`src/rtl/ex_muldiv.sv`:
```
`default_nettype none
// ============================================================================
// Module   : ex_muldiv
// Purpose  : Iterative EX-stage multiply/divide unit with architectural HI/LO
//            registers and MTHI/MTLO write port. Optional early-out for
//            multiplies when MULDIV_EARLY_OUT_EN is defined.
// Revision : 1.0 - initial release
// ============================================================================
module ex_muldiv #(
  parameter int WIDTH = 32
) (
  input  logic             clk,
  input  logic             rst,
  input  logic             start,
  input  logic [1:0]       op,
  input  logic [WIDTH-1:0] src_a,
  input  logic [WIDTH-1:0] src_b,
  input  logic             flush,
  input  logic             hi_we,
  input  logic             lo_we,
  input  logic [WIDTH-1:0] wdata,
  output logic             busy,
  output logic             done,
  output logic [WIDTH-1:0] hi_out,
  output logic [WIDTH-1:0] lo_out
);

  localparam int              c_CW   = (WIDTH > 1) ? $clog2(WIDTH) : 1;
  localparam logic [c_CW-1:0] c_LAST = c_CW'(WIDTH - 1);
  localparam logic [c_CW-1:0] c_ONE  = c_CW'(1);

  typedef enum logic [1:0] {
    S_IDLE  = 2'd0,
    S_RUN   = 2'd1,
    S_FIXUP = 2'd2,
    S_DONE  = 2'd3
  } state_t;

  state_t               r_state;
  state_t               w_state_nxt;
  logic                 r_is_div;
  logic                 r_neg_main;
  logic                 r_neg_rem;
  logic [WIDTH-1:0]     r_m;
  logic [2*WIDTH-1:0]   r_acc;
  logic [WIDTH-1:0]     r_rem;
  logic [c_CW-1:0]      r_cnt;
  logic [WIDTH-1:0]     r_hi;
  logic [WIDTH-1:0]     r_lo;
  logic                 r_busy;
  logic                 r_done;

  logic                 w_accept;
  logic                 w_mt_ok;
  logic                 w_last;
  logic                 w_early;
  logic                 w_a_neg;
  logic                 w_b_neg;
  logic [WIDTH-1:0]     w_a_mag;
  logic [WIDTH-1:0]     w_b_mag;
  logic                 w_b_zero;
  logic [WIDTH:0]       w_addend;
  logic [WIDTH:0]       w_sum;
  logic [WIDTH:0]       w_trial;
  logic                 w_ge;
  logic [WIDTH-1:0]     w_diff;
  logic [2*WIDTH-1:0]   w_prod;
  logic [WIDTH-1:0]     w_quo;
  logic [WIDTH-1:0]     w_rmd;

  // Operand conditioning at start: op[0]=0 selects the signed variants.
  assign w_a_neg  = ~op[0] & src_a[WIDTH-1];
  assign w_b_neg  = ~op[0] & src_b[WIDTH-1];
  assign w_a_mag  = w_a_neg ? -src_a : src_a;
  assign w_b_mag  = w_b_neg ? -src_b : src_b;
  assign w_b_zero = (src_b == '0);

  assign w_last   = (r_cnt == c_LAST);

  // Multiply step: conditional add into the upper half, then shift right.
  assign w_addend = r_acc[0] ? {1'b0, r_m} : '0;
  assign w_sum    = {1'b0, r_acc[2*WIDTH-1:WIDTH]} + w_addend;

  // Restoring divide step; the trial value never exceeds twice the divisor.
  assign w_trial  = {r_rem, r_acc[WIDTH-1]};
  assign w_ge     = (w_trial >= {1'b0, r_m});
  assign w_diff   = w_trial[WIDTH-1:0] - r_m;

  assign w_prod   = r_neg_main ? -r_acc : r_acc;
  assign w_quo    = r_neg_main ? -r_acc[WIDTH-1:0] : r_acc[WIDTH-1:0];
  assign w_rmd    = r_neg_rem  ? -r_rem : r_rem;

`ifdef MULDIV_EARLY_OUT_EN
  logic [WIDTH-1:0] w_rest;
  logic [c_CW:0]    w_shamt;
  // Multiplier bits not yet consumed sit in the low WIDTH-cnt bits.
  assign w_rest  = r_acc[WIDTH-1:0] << r_cnt;
  assign w_early = (r_state == S_RUN) && !r_is_div && (w_rest == '0);
  assign w_shamt = (c_CW + 1)'(WIDTH) - {1'b0, r_cnt};
`else
  assign w_early = 1'b0;
`endif

  always_ff @(posedge clk or posedge rst) begin
    if (rst) begin
      r_state <= S_IDLE;
      r_busy  <= 1'b0;
      r_done  <= 1'b0;
    end else begin
      r_state <= w_state_nxt;
      r_busy  <= (w_state_nxt == S_RUN) || (w_state_nxt == S_FIXUP);
      r_done  <= (w_state_nxt == S_DONE);
    end
  end

  always_comb begin
    w_state_nxt = r_state;
    w_accept    = 1'b0;
    w_mt_ok     = 1'b0;
    case (r_state)
      S_IDLE: begin
        w_mt_ok = 1'b1;
        if (start) begin
          w_accept    = 1'b1;
          w_state_nxt = S_RUN;
        end
      end
      S_RUN: begin
        if (w_last || w_early) w_state_nxt = S_FIXUP;
      end
      S_FIXUP: w_state_nxt = S_DONE;
      S_DONE: begin
        w_mt_ok     = 1'b1;
        w_state_nxt = S_IDLE;
      end
      default: w_state_nxt = S_IDLE;
    endcase
    if (flush) begin
      w_accept    = 1'b0;
      w_state_nxt = S_IDLE;
    end
  end

  always_ff @(posedge clk or posedge rst) begin
    if (rst) begin
      r_is_div   <= 1'b0;
      r_neg_main <= 1'b0;
      r_neg_rem  <= 1'b0;
      r_m        <= '0;
      r_acc      <= '0;
      r_rem      <= '0;
      r_cnt      <= '0;
    end else if (w_accept) begin
      r_is_div <= op[1];
      r_rem    <= '0;
      r_cnt    <= '0;
      if (op[1]) begin
        r_m        <= w_b_mag;
        r_acc      <= {{WIDTH{1'b0}}, w_a_mag};
        // A zero divisor leaves the all-ones quotient unnegated.
        r_neg_main <= (w_a_neg ^ w_b_neg) & ~w_b_zero;
        r_neg_rem  <= w_a_neg;
      end else begin
        r_m        <= w_a_mag;
        r_acc      <= {{WIDTH{1'b0}}, w_b_mag};
        r_neg_main <= w_a_neg ^ w_b_neg;
        r_neg_rem  <= 1'b0;
      end
    end else if (r_state == S_RUN) begin
      r_cnt <= w_last ? '0 : r_cnt + c_ONE;
      if (r_is_div) begin
        r_rem              <= w_ge ? w_diff : w_trial[WIDTH-1:0];
        r_acc[WIDTH-1:0]   <= {r_acc[WIDTH-2:0], w_ge};
      end else begin
`ifdef MULDIV_EARLY_OUT_EN
        if (w_early) r_acc <= r_acc >> w_shamt;
        else         r_acc <= {w_sum, r_acc[WIDTH-1:1]};
`else
        r_acc <= {w_sum, r_acc[WIDTH-1:1]};
`endif
      end
    end
  end

  always_ff @(posedge clk or posedge rst) begin
    if (rst) begin
      r_hi <= '0;
      r_lo <= '0;
    end else if ((r_state == S_FIXUP) && !flush) begin
      if (r_is_div) begin
        r_hi <= w_rmd;
        r_lo <= w_quo;
      end else begin
        r_hi <= w_prod[2*WIDTH-1:WIDTH];
        r_lo <= w_prod[WIDTH-1:0];
      end
    end else if (w_mt_ok && !w_accept) begin
      if (hi_we) r_hi <= wdata;
      if (lo_we) r_lo <= wdata;
    end
  end

  assign busy   = r_busy;
  assign done   = r_done;
  assign hi_out = r_hi;
  assign lo_out = r_lo;

endmodule
`default_nettype wire

```
`config.mk`:
```
export PLATFORM = asap7
export DESIGN_NAME = ex_muldiv
export DESIGN_NICKNAME = d
export VERILOG_FILES = /design/src/rtl/ex_muldiv.sv
export SDC_FILE = /design/constraint.sdc
export NUM_CORES = 1
export LEC_CHECK = 0
export CAP_MARGIN = 20
export CORE_AREA = 1 1 25.1 30.1
export CORNER = TC
export DETAILED_ROUTE_END_ITERATION = 12
export DIE_AREA = 0 0 26.1 31.1
export DONT_BUFFER_PORTS = 1
export GPL_TIMING_DRIVEN = 0
export SYNTH_ARGS = -nofsm -noshare
export SYNTH_HDL_FRONTEND = slang
export SYNTH_SLANG_ARGS = --single-unit
```
`constraint.sdc`:
```
# times in ps, capacitances in fF
create_clock -name clk -period 744 [get_ports clk]
set_clock_uncertainty 20 [all_clocks]
set_input_delay 74.4 -clock clk [delete_from_list [all_inputs] [get_ports clk]]
set_output_delay 74.4 -clock clk [all_outputs]
set_load 2 [all_outputs]
```
== After elaboration in Yosys (flattened, before gate mapping) ==
Index checks and enable logic that the tools add are counted.

* Output and inout port bits: 66
* Bits in registers: 204
* Word-level logic and storage cells: 90
* Input port bits: 104

* Reductions and logical operators: 17
* Eq/ne operators: 8
* Bitwise gates (word level): 6
* Multiplexer cells: 37
* $lt $le $gt $ge: 1
* $add $sub $neg: 8

{| class="wikitable"
|+ Operators with widths
! cell !! count
|-
| 32-bit two-way mux || 21
|-
| 64-bit two-way mux || 3
|-
| 32-bit negator || 4
|-
| 64-bit negator || 1
|-
| 32-bit by 32-bit adder with 33-bit output || 1
|-
| 33-bit by 32-bit greater-or-equal comparator with 1-bit output || 1
|-
| 32-bit zero test || 1
|-
| 32-bit subtractor || 1
|-
| 5-bit two-way mux || 3
|-
| 2-bit nonzero test || 5
|-
| 2-bit == test, second input constant || 4
|-
| 2-bit one-hot mux with 4 select lines || 1
|-
| 2-bit AND reduction || 4
|-
| 1-bit two-way mux || 6
|-
| 2-bit two-way mux || 3
|-
| 5-bit by 1-bit adder with 5-bit output, second input constant || 1
|-
| 5-bit == test, second input constant || 1
|-
| 2-bit by 1-bit == test with 1-bit output, second input constant || 2
|-
| 1-bit AND || 3
|-
| 1-bit logical AND || 2
|-
| 1-bit zero test || 2
|-
| 2-bit zero test || 1
|-
| 2-bit by 1-bit != test with 1-bit output, second input constant || 1
|-
| 1-bit NOT || 2
|-
| 3 further kinds || 3
|}

== Depth between registers and ports, before layout ==
Gate-level depths: netlist (run 1).

* Depth in word-level cells: 7
* Depth in mapped cells: 17
* Depth with buffers taken out: 12

== Worst setup path after synthesis (run 1) ==
OpenSTA, ideal clock, no wires.

* Path kind: register to register
* From: reg r_acc[0]
* To: reg r_acc[57]
* Stages on the path, launching flop included: 18
* Arrival: 583.4 ps
* Setup slack: 113.5 ps
* Cell sequence: DFFASRHQNx1 BUFx4f BUFx2 BUFx2 BUFx2 BUFx2 BUFx2 NOR2x1 FAx1 OA21x2 OA21x2 AO21x1 AO32x1 OA21x2 OA21x2 OA222x2 XOR2x2 OAI22x1

* Word-level cells in the longest chain between the ends: 5

{| class="wikitable"
|+ RTL lines
! element !! line !! source
|-
| from (decl) || 45 || <nowiki>logic [2*WIDTH-1:0] r_acc;</nowiki>
|-
| from (signal assigned) || 159 || <nowiki>r_acc <= {{WIDTH{1'b0}}, w_a_mag};</nowiki>
|-
| from (signal assigned) || 165 || <nowiki>r_acc <= {{WIDTH{1'b0}}, w_b_mag};</nowiki>
|-
| from (signal, indexed assignment) || 173 || <nowiki>r_acc[WIDTH-1:0] <= {r_acc[WIDTH-2:0], w_ge};</nowiki>
|-
| 32-bit two-way mux || 81 || <nowiki>assign w_addend = r_acc[0] ? {1'b0, r_m} : '0;</nowiki>
|-
| 32-bit by 32-bit adder with 33-bit output || 82 || <nowiki>assign w_sum = {1'b0, r_acc[2*WIDTH-1:WIDTH]} + w_addend;</nowiki>
|-
| 32-bit two-way mux || 171 || <nowiki>if (r_is_div) begin</nowiki>
|-
| 64-bit two-way mux || 169 || <nowiki>end else if (r_state == S_RUN) begin</nowiki>
|-
| 64-bit two-way mux || 153 || <nowiki>end else if (w_accept) begin</nowiki>
|}

Every way passes these cells. The select of a mux whose other input is x is not followed.
A chain may end at the register's enable or synchronous reset.

== Worst setup path in the final report (run 1) ==
Ends and elaborated chain as after synthesis.

==> impl_metrics.json, run 1 <==
{
  "core_area_um2": 694,
  "ys_top_cells_by_area": "DFFASRHQNx1_ASAP7_75t_R 25%, XNOR2x2_ASAP7_75t_R 12%, AO21x1_ASAP7_75t_R 6.2%, OA21x2_ASAP7_75t_R 5.2%, AND2x2_ASAP7_75t_R 5.1%",
  "cp_slowest_cell": "BUFx2_ASAP7_75t_R",
  "grt_use_total": 0.147,
  "port_buffers": 0,
  "critical_path_peak_fanout": 19,
  "static-leakage-power_nw": 265,
  "post-dp-hpwl_um": 8430,
  "run_status": "finished, final reports clean",
  "drv.max_cap_violation_count": 0,
  "power.switching_fraction": 0.447,
  "dp_slack_ps": 18.1,
  "final_nets": 2849,
  "seq_total_area_yosys": 0.250,
  "drc": 0,
  "clock_power_share": 0.130,
  "maximum_number_of_pins_on_one_net_before_global_route_repair": 53,
  "synthToLayoutAreaGrowth_pct": 8.80,
  "final_min_period_over_clock_period": 0.944,
  "share_comb_of_total_power": 0.666,
  "detail_route.wirelength_um": 10200,
  "worstPathArrival_ps": 745,
  "first_global_vias": 22900,
  "post_synth_inst_count": 2460,
  "max_freq_ghz": 1.42,
  "core.rowCount": 107,
  "design_area_um2": 337,
  "synth-async-reset-ratio": 1.00,
  "avgViaCountPerCell": 8.86,
  "synth_seq_cells": 204,
  "power.density_nw_per_um2": 6620,
  "max_stage_delay_ps": 71,
  "ioPinCount": 170,
  "max-vdd-ir-drop_uv": 2470,
  "cts_made_buffers": 15,
  "synthFlopType": "DFFASRHQNx1_ASAP7_75t_R",
  "worstSetupEndpointType": "register",
  "cts_root_buf": "BUFx8_ASAP7_75t_R",
  "mostFrequentLayoutCells": "254 x BUFx2_ASAP7_75t_R, 224 x XNOR2x2_ASAP7_75t_R, 218 x AO21x1_ASAP7_75t_R",
  "timing.critical_path.mode_cell": "OA21x2_ASAP7_75t_R",
  "internal_power_w": 0.00123,
  "cts_max_level": 1,
  "mostFrequentLayoutCell": "BUFx2_ASAP7_75t_R",
  "die_width_um": 26.1,
  "timing.hold.ws_ps": 1.44,
  "routed_len_inst_um": 3.44,
  "numClockSinks": 204,
  "drive_above_1_share": 0.406,
  "routabilityCongestion": 0.637,
  "path_class": "register to register",
  "die_y_um": 31.1,
  "setup_viol_count_final": 0,
  "total_switching_power_w": 0.000996,
  "report.final.hold_viol_count": 0,
  "route.vias.total": 26300,
  "min_path_type": "input pin to register",
  "power_frac_seq": 0.204,
  "drtPass1Iterations": 4,
  "critical_path.cell_chain": "BUFx4f -> BUFx2 -> BUFx2 -> BUFx2 -> BUFx3 -> NOR2x1 -> FAx1 -> OA21x2 -> OA21x2 -> AO21x1 -> AO32x1 -> OA21x2 -> OA21x2 -> OA222x2 -> XOR2x2 -> OAI22x1",
  "gr-total-overflow": 0,
  "netlist.area_leader.share": 0.250,
  "route.antenna.remaining_nets": 0,
  "kind_of_launch_point_of_the_worst_setup_path": "register",
  "yosys.area.top_type": "DFFASRHQNx1_ASAP7_75t_R",
  "clk_path_buf_depth": 3,
  "dpl-instance-area_um2": 326,
  "timing.max_slew.rel_slack": 0.414,
  "insertion_delay_ps": 89,
  "worst_endpoint_required_time_ps": 787,
  "effective_utilization_at_floorplan": 0.446,
  "period_minus_slack_ps": 702,
  "tritoncts_clock_tree": "done",
  "synth_cell_type_count": 48,
  "syn-cell-area_um2": 309,
  "fin_ws_ps": 42.0,
  "synth.yosys.warnings": 1,
  "grt_first_pass_wirelength_um": 14400,
  "rsz0062_at_grt": "no",
  "synth_area_per_cell_um2": 0.126,
  "maxSlewViolCount": 0,
  "clk_pin_slew_ps": 19,
  "n_antenna_cell": 0,
  "dieArea_um2": 812,
  "tightest_slew_ps": 188,
  "detailedRoute.firstIterationViolations": 702
}
repair_timing:
item,4_1_cts,5_1_grt
hold buffers,60,0
resized for setup,0,1
endpoints found under the hold margin,105,0
setup buffers,0,0
setup endpoints to repair,0,5
worst max-delay path: cells and delay by family, from the launching register on:
kind,cells,cell delay [ps]
AO/OA/AOI/OAI,8,245
buffers and inverters,5,232
flip-flops,1,58
adder cells (fa/ha/maj),1,49
XOR/XNOR,1,28
AND/OR/NAND/NOR,1,26
area by class of cell:
cell class	count	area, um^2
tie	204	8.92
clock buffer	19	5.16
tap	214	6.24
clock inverter	7	0.962
timing repair buffer	64	6.01
fill	3777	358
buffer	212	15.8
multi-input combinational	1864	208
sequential	204	77.3
inverter	178	7.83
worst paths after layout:
check | start | endpoint | slack, ps | depth (start not counted)
max in group asynchronous | rst | r_m[6] | 589 | 5
setup reg to reg | r_acc[0] | r_acc[57] | 42 | 16
min in group asynchronous | rst | lo_out[29] | 6 | 4
setup / recovery | r_acc[0] | r_acc[57] | 42 | 16
hold / removal | src_b[14] | r_m[14] | 1 | 3
hold reg to reg | hi_out[8] | hi_out[8] | 41 | 1
synth_stat cells (51+ instances only):
master / number
AND3x1_ASAP7_75t_R: 108
NOR2x1_ASAP7_75t_R: 57
AO32x1_ASAP7_75t_R: 52
OAI21x1_ASAP7_75t_R: 70
BUFx2_ASAP7_75t_R: 196
OR3x1_ASAP7_75t_R: 117
NAND2x1_ASAP7_75t_R: 116
OA21x2_ASAP7_75t_R: 158
AO21x1_ASAP7_75t_R: 218
OR2x2_ASAP7_75t_R: 51
AND2x2_ASAP7_75t_R: 181
DFFASRHQNx1_ASAP7_75t_R: 204
INVx1_ASAP7_75t_R: 178
AOI21x1_ASAP7_75t_R: 77
XNOR2x2_ASAP7_75t_R: 224
OA211x2_ASAP7_75t_R: 87
AND4x1_ASAP7_75t_R: 58
cell families (layout without fill, tap and decap cells):
family,after synthesis,after routing,synth area share
AND/OR/NAND/NOR,781,781,0.234
buffers and inverters,391,480,0.0764
adder cells (fa/ha/maj),29,29,0.0128
flip-flops,204,204,0.250
other,1,204,0.000141
AO/OA/AOI/OAI,802,802,0.296
XOR/XNOR,252,252,0.131
metal layers:
layer  up-vias  global-route usage  routed length (um)
M1        9117                   -                   -
M2       14900               0.305                3330
M3        1950               0.326                5370
M4         261              0.0394                1100
M5           0              0.0382                 419
M6           0                   0                   0
M7           -                   0                   0
stage by stage:
step	power, W	setup TNS [ps]	util	cells
after floorplan	0.00170	0	-	2663
after global placement	0.00190	-16033	0.467	2877
after detailed placement	0.00191	0	0.470	2881
after CTS	0.00221	0	0.485	2967
after global routing	0.00229	0	0.485	2966
final	0.00223	0	0.485	2966
power by group through the flow:
stage,Combinational [W],Sequential (W),Clock [W]
CTS,0.00147,0.000454,0.000290
global route,0.00153,0.000459,0.000300
floorplan,0.00125,0.000442,0
global placement,0.00144,0.000462,0
finish,0.00148,0.000455,0.000289
detailed placement,0.00145,0.000460,0
flip-flops by register name, indices dropped and copies added (netlist names), 2 cells and up:
name     count
hi_out      32
r_acc       64
r_rem       32
lo_out      32
r_state      2
r_m         32
r_cnt        5
Power figures use the tool's default switching activity.
==> run 2, diff against run 1 <==
==> constraint.sdc (replaced) <==
# times in ps, capacitances in fF
create_clock -name clk -period 760 [get_ports clk]
set_clock_uncertainty 20 [all_clocks]
set_input_delay 76 -clock clk [delete_from_list [all_inputs] [get_ports clk]]
set_output_delay 76 -clock clk [all_outputs]
set_load 2 [all_outputs]
==> impl_metrics.json, run 2 (synthesized netlist as in run 1, its figures left out) <==
{
  "cts_post_setup_buffers_inserted": 0,
  "report.final.hold_viol_count": 0,
  "kind_of_launch_point_of_the_worst_setup_path": "register",
  "crit_family": "buffers and inverters",
  "route.vias.total": 26300,
  "core.rowCount": 107,
  "fin_tns_setup_ps": 0,
  "core_area_um2": 694,
  "final_nets": 2848,
  "worstSetupEndpointType": "register",
  "tightest_slew_ps": 180,
  "mostFrequentLayoutCell": "BUFx2_ASAP7_75t_R",
  "mostFrequentLayoutCells": "254 x BUFx2_ASAP7_75t_R, 224 x XNOR2x2_ASAP7_75t_R, 218 x AO21x1_ASAP7_75t_R",
  "port_buffers": 0,
  "drc": 0,
  "avgViaCountPerCell": 8.88,
  "critical_path.cell_chain": "BUFx4f -> BUFx2 -> BUFx2 -> BUFx2 -> BUFx2 -> BUFx2 -> NOR2x1 -> FAx1 -> OA21x2 -> OA21x2 -> AO21x1 -> AO32x1 -> OA21x2 -> OA21x2 -> OA222x2 -> XOR2x2 -> OAI22x1",
  "fillers": 3774,
  "cts_repair_resize_count": 0,
  "numClockSinks": 204,
  "drtPass1Iterations": 4,
  "gr-total-overflow": 0,
  "max-vdd-ir-drop_uv": 2430,
  "worstPathArrival_ps": 790,
  "effective_utilization_at_floorplan": 0.446,
  "cts_max_level": 1,
  "largest_register": "r_acc",
  "largest_reg_flops": 64,
  "cts_root_buf": "BUFx8_ASAP7_75t_R",
  "post-dp-hpwl_um": 8430,
  "m2Wirelength_um": 3310,
  "drv.max_cap_violation_count": 0,
  "period_minus_slack_ps": 747,
  "path_class": "register to register",
  "power.density_nw_per_um2": 6490,
  "fin_ws_ps": 13.2,
  "dp_slack_ps": 34.1,
  "critical_path_peak_fanout": 10,
  "max_freq_ghz": 1.34,
  "timing.critical_path.mode_cell": "BUFx2_ASAP7_75t_R",
  "cts_made_buffers": 15,
  "run_status": "finished, final reports clean",
  "synthToLayoutAreaGrowth_pct": 8.78,
  "regArea_um2": 77.3,
  "n_antenna_cell": 0,
  "detailedRoute.firstIterationViolations": 682,
  "routabilityCongestion": 0.637,
  "m3WireLength_um": 5380,
  "static-leakage-power_nw": 265,
  "worst_endpoint_required_time_ps": 803,
  "dieArea_um2": 812,
  "rsz0062_at_grt": "no",
  "grt_use_total": 0.147,
  "clk_path_buf_depth": 3,
  "grt_first_pass_wirelength_um": 14400,
  "setup_viol_count_final": 0,
  "maxSlewViolCount": 0,
  "routed_len_inst_um": 3.45,
  "route.antenna.remaining_nets": 0,
  "timing.max_slew.rel_slack": 0.438,
  "die_y_um": 31.1,
  "multiInputGateArea_um2": 208,
  "maximum_number_of_pins_on_one_net_before_global_route_repair": 53,
  "cp_slowest_cell": "DFFASRHQNx1_ASAP7_75t_R",
  "ioPinCount": 170,
  "die_width_um": 26.1,
  "first_global_vias": 22900,
  "cp.buffers_inverters": 6,
  "final_min_period_over_clock_period": 0.983,
  "routed-wl-m4_um": 1110,
  "detail_route.wirelength_um": 10200,
  "max_stage_delay_ps": 58,
  "min_path_type": "input pin to register",
  "tritoncts_clock_tree": "done",
  "clk_pin_slew_ps": 19,
  "drive_above_1_share": 0.405,
  "insertion_delay_ps": 88
}
[run 2: where the power goes]
part	total [W]	switching, W	internal [W]	leakage [nW]
clock	0.000284	0.000134	0.000149	9.04
combinational	0.00145	0.000768	0.000685	222
sequential	0.000446	0.0000749	0.000371	33.9
total	0.00218	0.000978	0.00120	265
[run 2: what timing repair did]
item,in CTS,in global routing
hold buffers,56,2
setup endpoints to repair,0,0
hold endpoints to repair,101,2
[run 2: layout make-up]
| cell class | count | area share |
|---|---|---|
| Buffer | 213 | 0.0471 |
| Clock inverter | 7 | 0.00286 |
| Inverter | 178 | 0.0233 |
| Tap cell | 214 | 0.0185 |
| Timing Repair Buffer | 62 | 0.0174 |
| Multi-Input combinational cell | 1864 | 0.619 |
| Sequential cell | 204 | 0.230 |
| Clock buffer | 19 | 0.0153 |
| Tie cell | 204 | 0.0265 |
[run 2: final timing paths]
kind / startpoint / to / slack, ps / cells past startpoint
max: r_acc[0] / r_acc[57] / 13 / 17
min: src_b[1] / r_m[1] / 2 / 2
max reg2reg: r_acc[0] / r_acc[57] / 13 / 17
min reg2reg: hi_out[8] / hi_out[8] / 41 / 1
max in group asynchronous: rst / r_acc[22] / 606 / 5
min in group asynchronous: rst / lo_out[29] / 8 / 4
[run 2: worst reg2reg max path: stages, from the launching register on]
cell and delay (ps):
DFFASRHQNx1_ASAP7_75t_R 58, BUFx4f_ASAP7_75t_R 26, BUFx2_ASAP7_75t_R 37, BUFx2_ASAP7_75t_R 51
BUFx2_ASAP7_75t_R 55, BUFx2_ASAP7_75t_R 56, BUFx2_ASAP7_75t_R 57, NOR2x1_ASAP7_75t_R 37
FAx1_ASAP7_75t_R 50, OA21x2_ASAP7_75t_R 36, OA21x2_ASAP7_75t_R 23, AO21x1_ASAP7_75t_R 24
AO32x1_ASAP7_75t_R 41, OA21x2_ASAP7_75t_R 39, OA21x2_ASAP7_75t_R 34, OA222x2_ASAP7_75t_R 38
XOR2x2_ASAP7_75t_R 29, OAI22x1_ASAP7_75t_R 14
[run 2: routing by layer]
metal | vias to the layer above | track usage
M2 | 15000 | 0.305
M1 | 9115 | -
M4 | 279 | 0.0394
M6 | 0 | 0
M7 | - | 0
M5 | 2 | 0.0382
M3 | 1992 | 0.326
[run 2: metrics by stage]
| stage | utilization | instances | cell area, um^2 | hold slack [ps] | total power [W] |
|---|---|---|---|---|---|
| 2_1_floorplan | - | 2663 | 318 | 35.1 | 0.00166 |
| 3_3_place_gp | 0.467 | 2877 | 324 | 39.9 | 0.00186 |
| 3_5_place_dp | 0.470 | 2881 | 326 | 40.2 | 0.00187 |
| 4_1_cts | 0.485 | 2963 | 336 | 0.327 | 0.00216 |
| 5_1_grt | 0.485 | 2965 | 337 | 1.01 | 0.00224 |
| 6_report | 0.485 | 2965 | 337 | 1.97 | 0.00218 |
==> run 3, diff against run 2 <==
--- a/config.mk
+++ b/config.mk
@@ -6,10 +6,10 @@
 export NUM_CORES = 1
 export LEC_CHECK = 0
 export CAP_MARGIN = 20
-export CORE_AREA = 1 1 25.1 30.1
+export CORE_AREA = 1 1 22.6 33.5
 export CORNER = TC
 export DETAILED_ROUTE_END_ITERATION = 12
-export DIE_AREA = 0 0 26.1 31.1
+export DIE_AREA = 0 0 23.6 34.5
 export DONT_BUFFER_PORTS = 1
 export GPL_TIMING_DRIVEN = 0
 export SYNTH_ARGS = -nofsm -noshare
==> constraint.sdc (replaced) <==
# times in ps, capacitances in fF
create_clock -name clk -period 920 [get_ports clk]
set_clock_uncertainty 20 [all_clocks]
set_input_delay 92 -clock clk [delete_from_list [all_inputs] [get_ports clk]]
set_output_delay 92 -clock clk [all_outputs]
set_load 2 [all_outputs]
==> impl_metrics.json, run 3 (synthesized netlist as in run 1, its figures left out) <==
{
  "run_status": "finished, final reports clean",
  "dieArea_um2": 814,
  "fillers": 3852,
  "final_min_period_over_clock_period": 0.823,
  "max_freq_ghz": 1.32,
  "total_switching_power_w": 0.000810,
  "static-leakage-power_nw": 260,
  "clock_power_share": 0.118,
  "cts_max_level": 1,
  "dpl-instance-area_um2": 327,
  "clk_pin_slew_ps": 20,
  "power_frac_seq": 0.208,
  "final_nets": 2810,
  "mostFrequentLayoutCells": "224 x XNOR2x2_ASAP7_75t_R, 219 x BUFx2_ASAP7_75t_R, 218 x AO21x1_ASAP7_75t_R",
  "post-layout-total-power_w": 0.00178,
  "first_global_vias": 22700,
  "max-vdd-ir-drop_uv": 2630,
  "path_class": "register to register",
  "die_y_um": 34.5,
  "drv.max_cap_violation_count": 0,
  "core_area_um2": 698,
  "n_antenna_cell": 0,
  "worstPathArrival_ps": 802,
  "routed_len_inst_um": 3.60,
  "route.antenna.remaining_nets": 0,
  "timing.hold.ws_ps": 6.73,
  "mostFrequentLayoutCell": "XNOR2x2_ASAP7_75t_R",
  "maximum_number_of_pins_on_one_net_before_global_route_repair": 54,
  "worstSetupEndpointType": "register",
  "cts_root_buf": "BUFx8_ASAP7_75t_R",
  "timing.max_slew.rel_slack": 0.558,
  "internal_power_w": 0.000969,
  "power.switching_fraction": 0.455,
  "grt.m3_usage": 0.368,
  "grt_first_pass_wirelength_um": 14800,
  "port_buffers": 0,
  "m2Wirelength_um": 3130,
  "drive_above_1_share": 0.397,
  "rsz0062_at_grt": "no",
  "route.vias.total": 26100,
  "core.rowCount": 120,
  "routabilityCongestion": 0.650,
  "min_path_type": "input pin to register",
  "drc": 0,
  "report.final.hold_viol_count": 0,
  "detailedRoute.firstIterationViolations": 764,
  "effective_utilization_at_floorplan": 0.443,
  "setup_viol_count_final": 0,
  "numClockSinks": 204,
  "kind_of_launch_point_of_the_worst_setup_path": "register",
  "cts_post_setup_buffers_inserted": 0,
  "synthToLayoutAreaGrowth_pct": 7.90,
  "tightest_slew_ps": 141,
  "post-dp-hpwl_um": 8780,
  "die_width_um": 23.6,
  "avgViaCountPerCell": 8.83,
  "period_minus_slack_ps": 757,
  "cts_made_buffers": 14,
  "largest_register": "r_acc",
  "grt_use_m4": 0.0255,
  "ioPinCount": 170,
  "design_area_um2": 334,
  "m3WireLength_um": 6010,
  "drtPass1Iterations": 4,
  "fin_tns_setup_ps": 0,
  "cts_repair_resize_count": 0,
  "maxSlewViolCount": 0,
  "routed-wl-m4_um": 827,
  "global_routing_usage_on_m2": 0.274,
  "cts-hold-fix-buffers": 20,
  "power.density_nw_per_um2": 5330,
  "grt_use_total": 0.151,
  "critical_path_peak_fanout": 10,
  "worst_endpoint_required_time_ps": 965,
  "insertion_delay_ps": 91,
  "share_comb_of_total_power": 0.674,
  "gr-total-overflow": 0,
  "detail_route.wirelength_um": 10600,
  "tritoncts_clock_tree": "done",
  "clk_path_buf_depth": 3,
  "largest_reg_flops": 64,
  "global_route.peak_usage_layer": "M3"
}
[run 3: path summary, 6_finish.rpt]
path | from | end | slack [ps] | cells after the start
max in group asynchronous | rst | r_rem[17] | 731 | 5
setup / recovery | r_acc[0] | r_acc[57] | 163 | 17
min in group asynchronous | rst | r_acc[13] | 13 | 3
hold reg to reg | hi_out[8] | hi_out[8] | 37 | 1
setup reg to reg | r_acc[0] | r_acc[57] | 163 | 17
hold / removal | wdata[8] | lo_out[8] | 7 | 3
[run 3: final cells by class]
type,count,area (um^2),share of cell area
Timing Repair Buffer,25,3.16,0.00948
Inverter,178,7.83,0.0235
Tap cell,240,7.00,0.0210
Multi-Input combinational cell,1864,208,0.624
Sequential cell,204,77.3,0.232
Buffer,213,15.9,0.0475
Clock buffer,16,4.20,0.0126
Tie cell,204,8.92,0.0267
Clock inverter,7,1.17,0.00349
[run 3: metrics by stage]
| stage | utilization | setup slack [ps] | instances |
|---|---|---|---|
| floorplan | - | 249 | 2663 |
| global placement | 0.466 | 41.6 | 2903 |
| detailed placement | 0.468 | 180 | 2907 |
| CTS | 0.478 | 177 | 2950 |
| global route | 0.478 | 148 | 2951 |
| finish | 0.478 | 163 | 2951 |
[run 3: routing by layer]
layer,vias up,part of all wire
M3,1792,0.57
M7,-,0
M2,14900,0.29
M5,0,0.061
M6,0,0
M1,9037,-
M4,316,0.078
[run 3: power groups by stage]
stage / Clock (W) / Sequential (W) / Combinational (W)
after floorplan: 0 / 0.000358 / 0.00101
after global routing: 0.000219 / 0.000373 / 0.00123
after global placement: 0 / 0.000376 / 0.00117
after CTS: 0.000212 / 0.000369 / 0.00118
final: 0.000210 / 0.000369 / 0.00120
after detailed placement: 0 / 0.000374 / 0.00118
[run 3: worst max-delay path, cell delays in order (launching register included)]
cell,delay [ps]
DFFASRHQNx1_ASAP7_75t_R,59
BUFx4f_ASAP7_75t_R,26
BUFx2_ASAP7_75t_R,37
BUFx2_ASAP7_75t_R,50
BUFx2_ASAP7_75t_R,51
BUFx2_ASAP7_75t_R,57
BUFx2_ASAP7_75t_R,58
NOR2x1_ASAP7_75t_R,29
FAx1_ASAP7_75t_R,53
OA21x2_ASAP7_75t_R,37
OA21x2_ASAP7_75t_R,24
AO21x1_ASAP7_75t_R,24
AO32x1_ASAP7_75t_R,41
OA21x2_ASAP7_75t_R,38
OA21x2_ASAP7_75t_R,34
OA222x2_ASAP7_75t_R,38
XOR2x2_ASAP7_75t_R,28
OAI22x1_ASAP7_75t_R,13
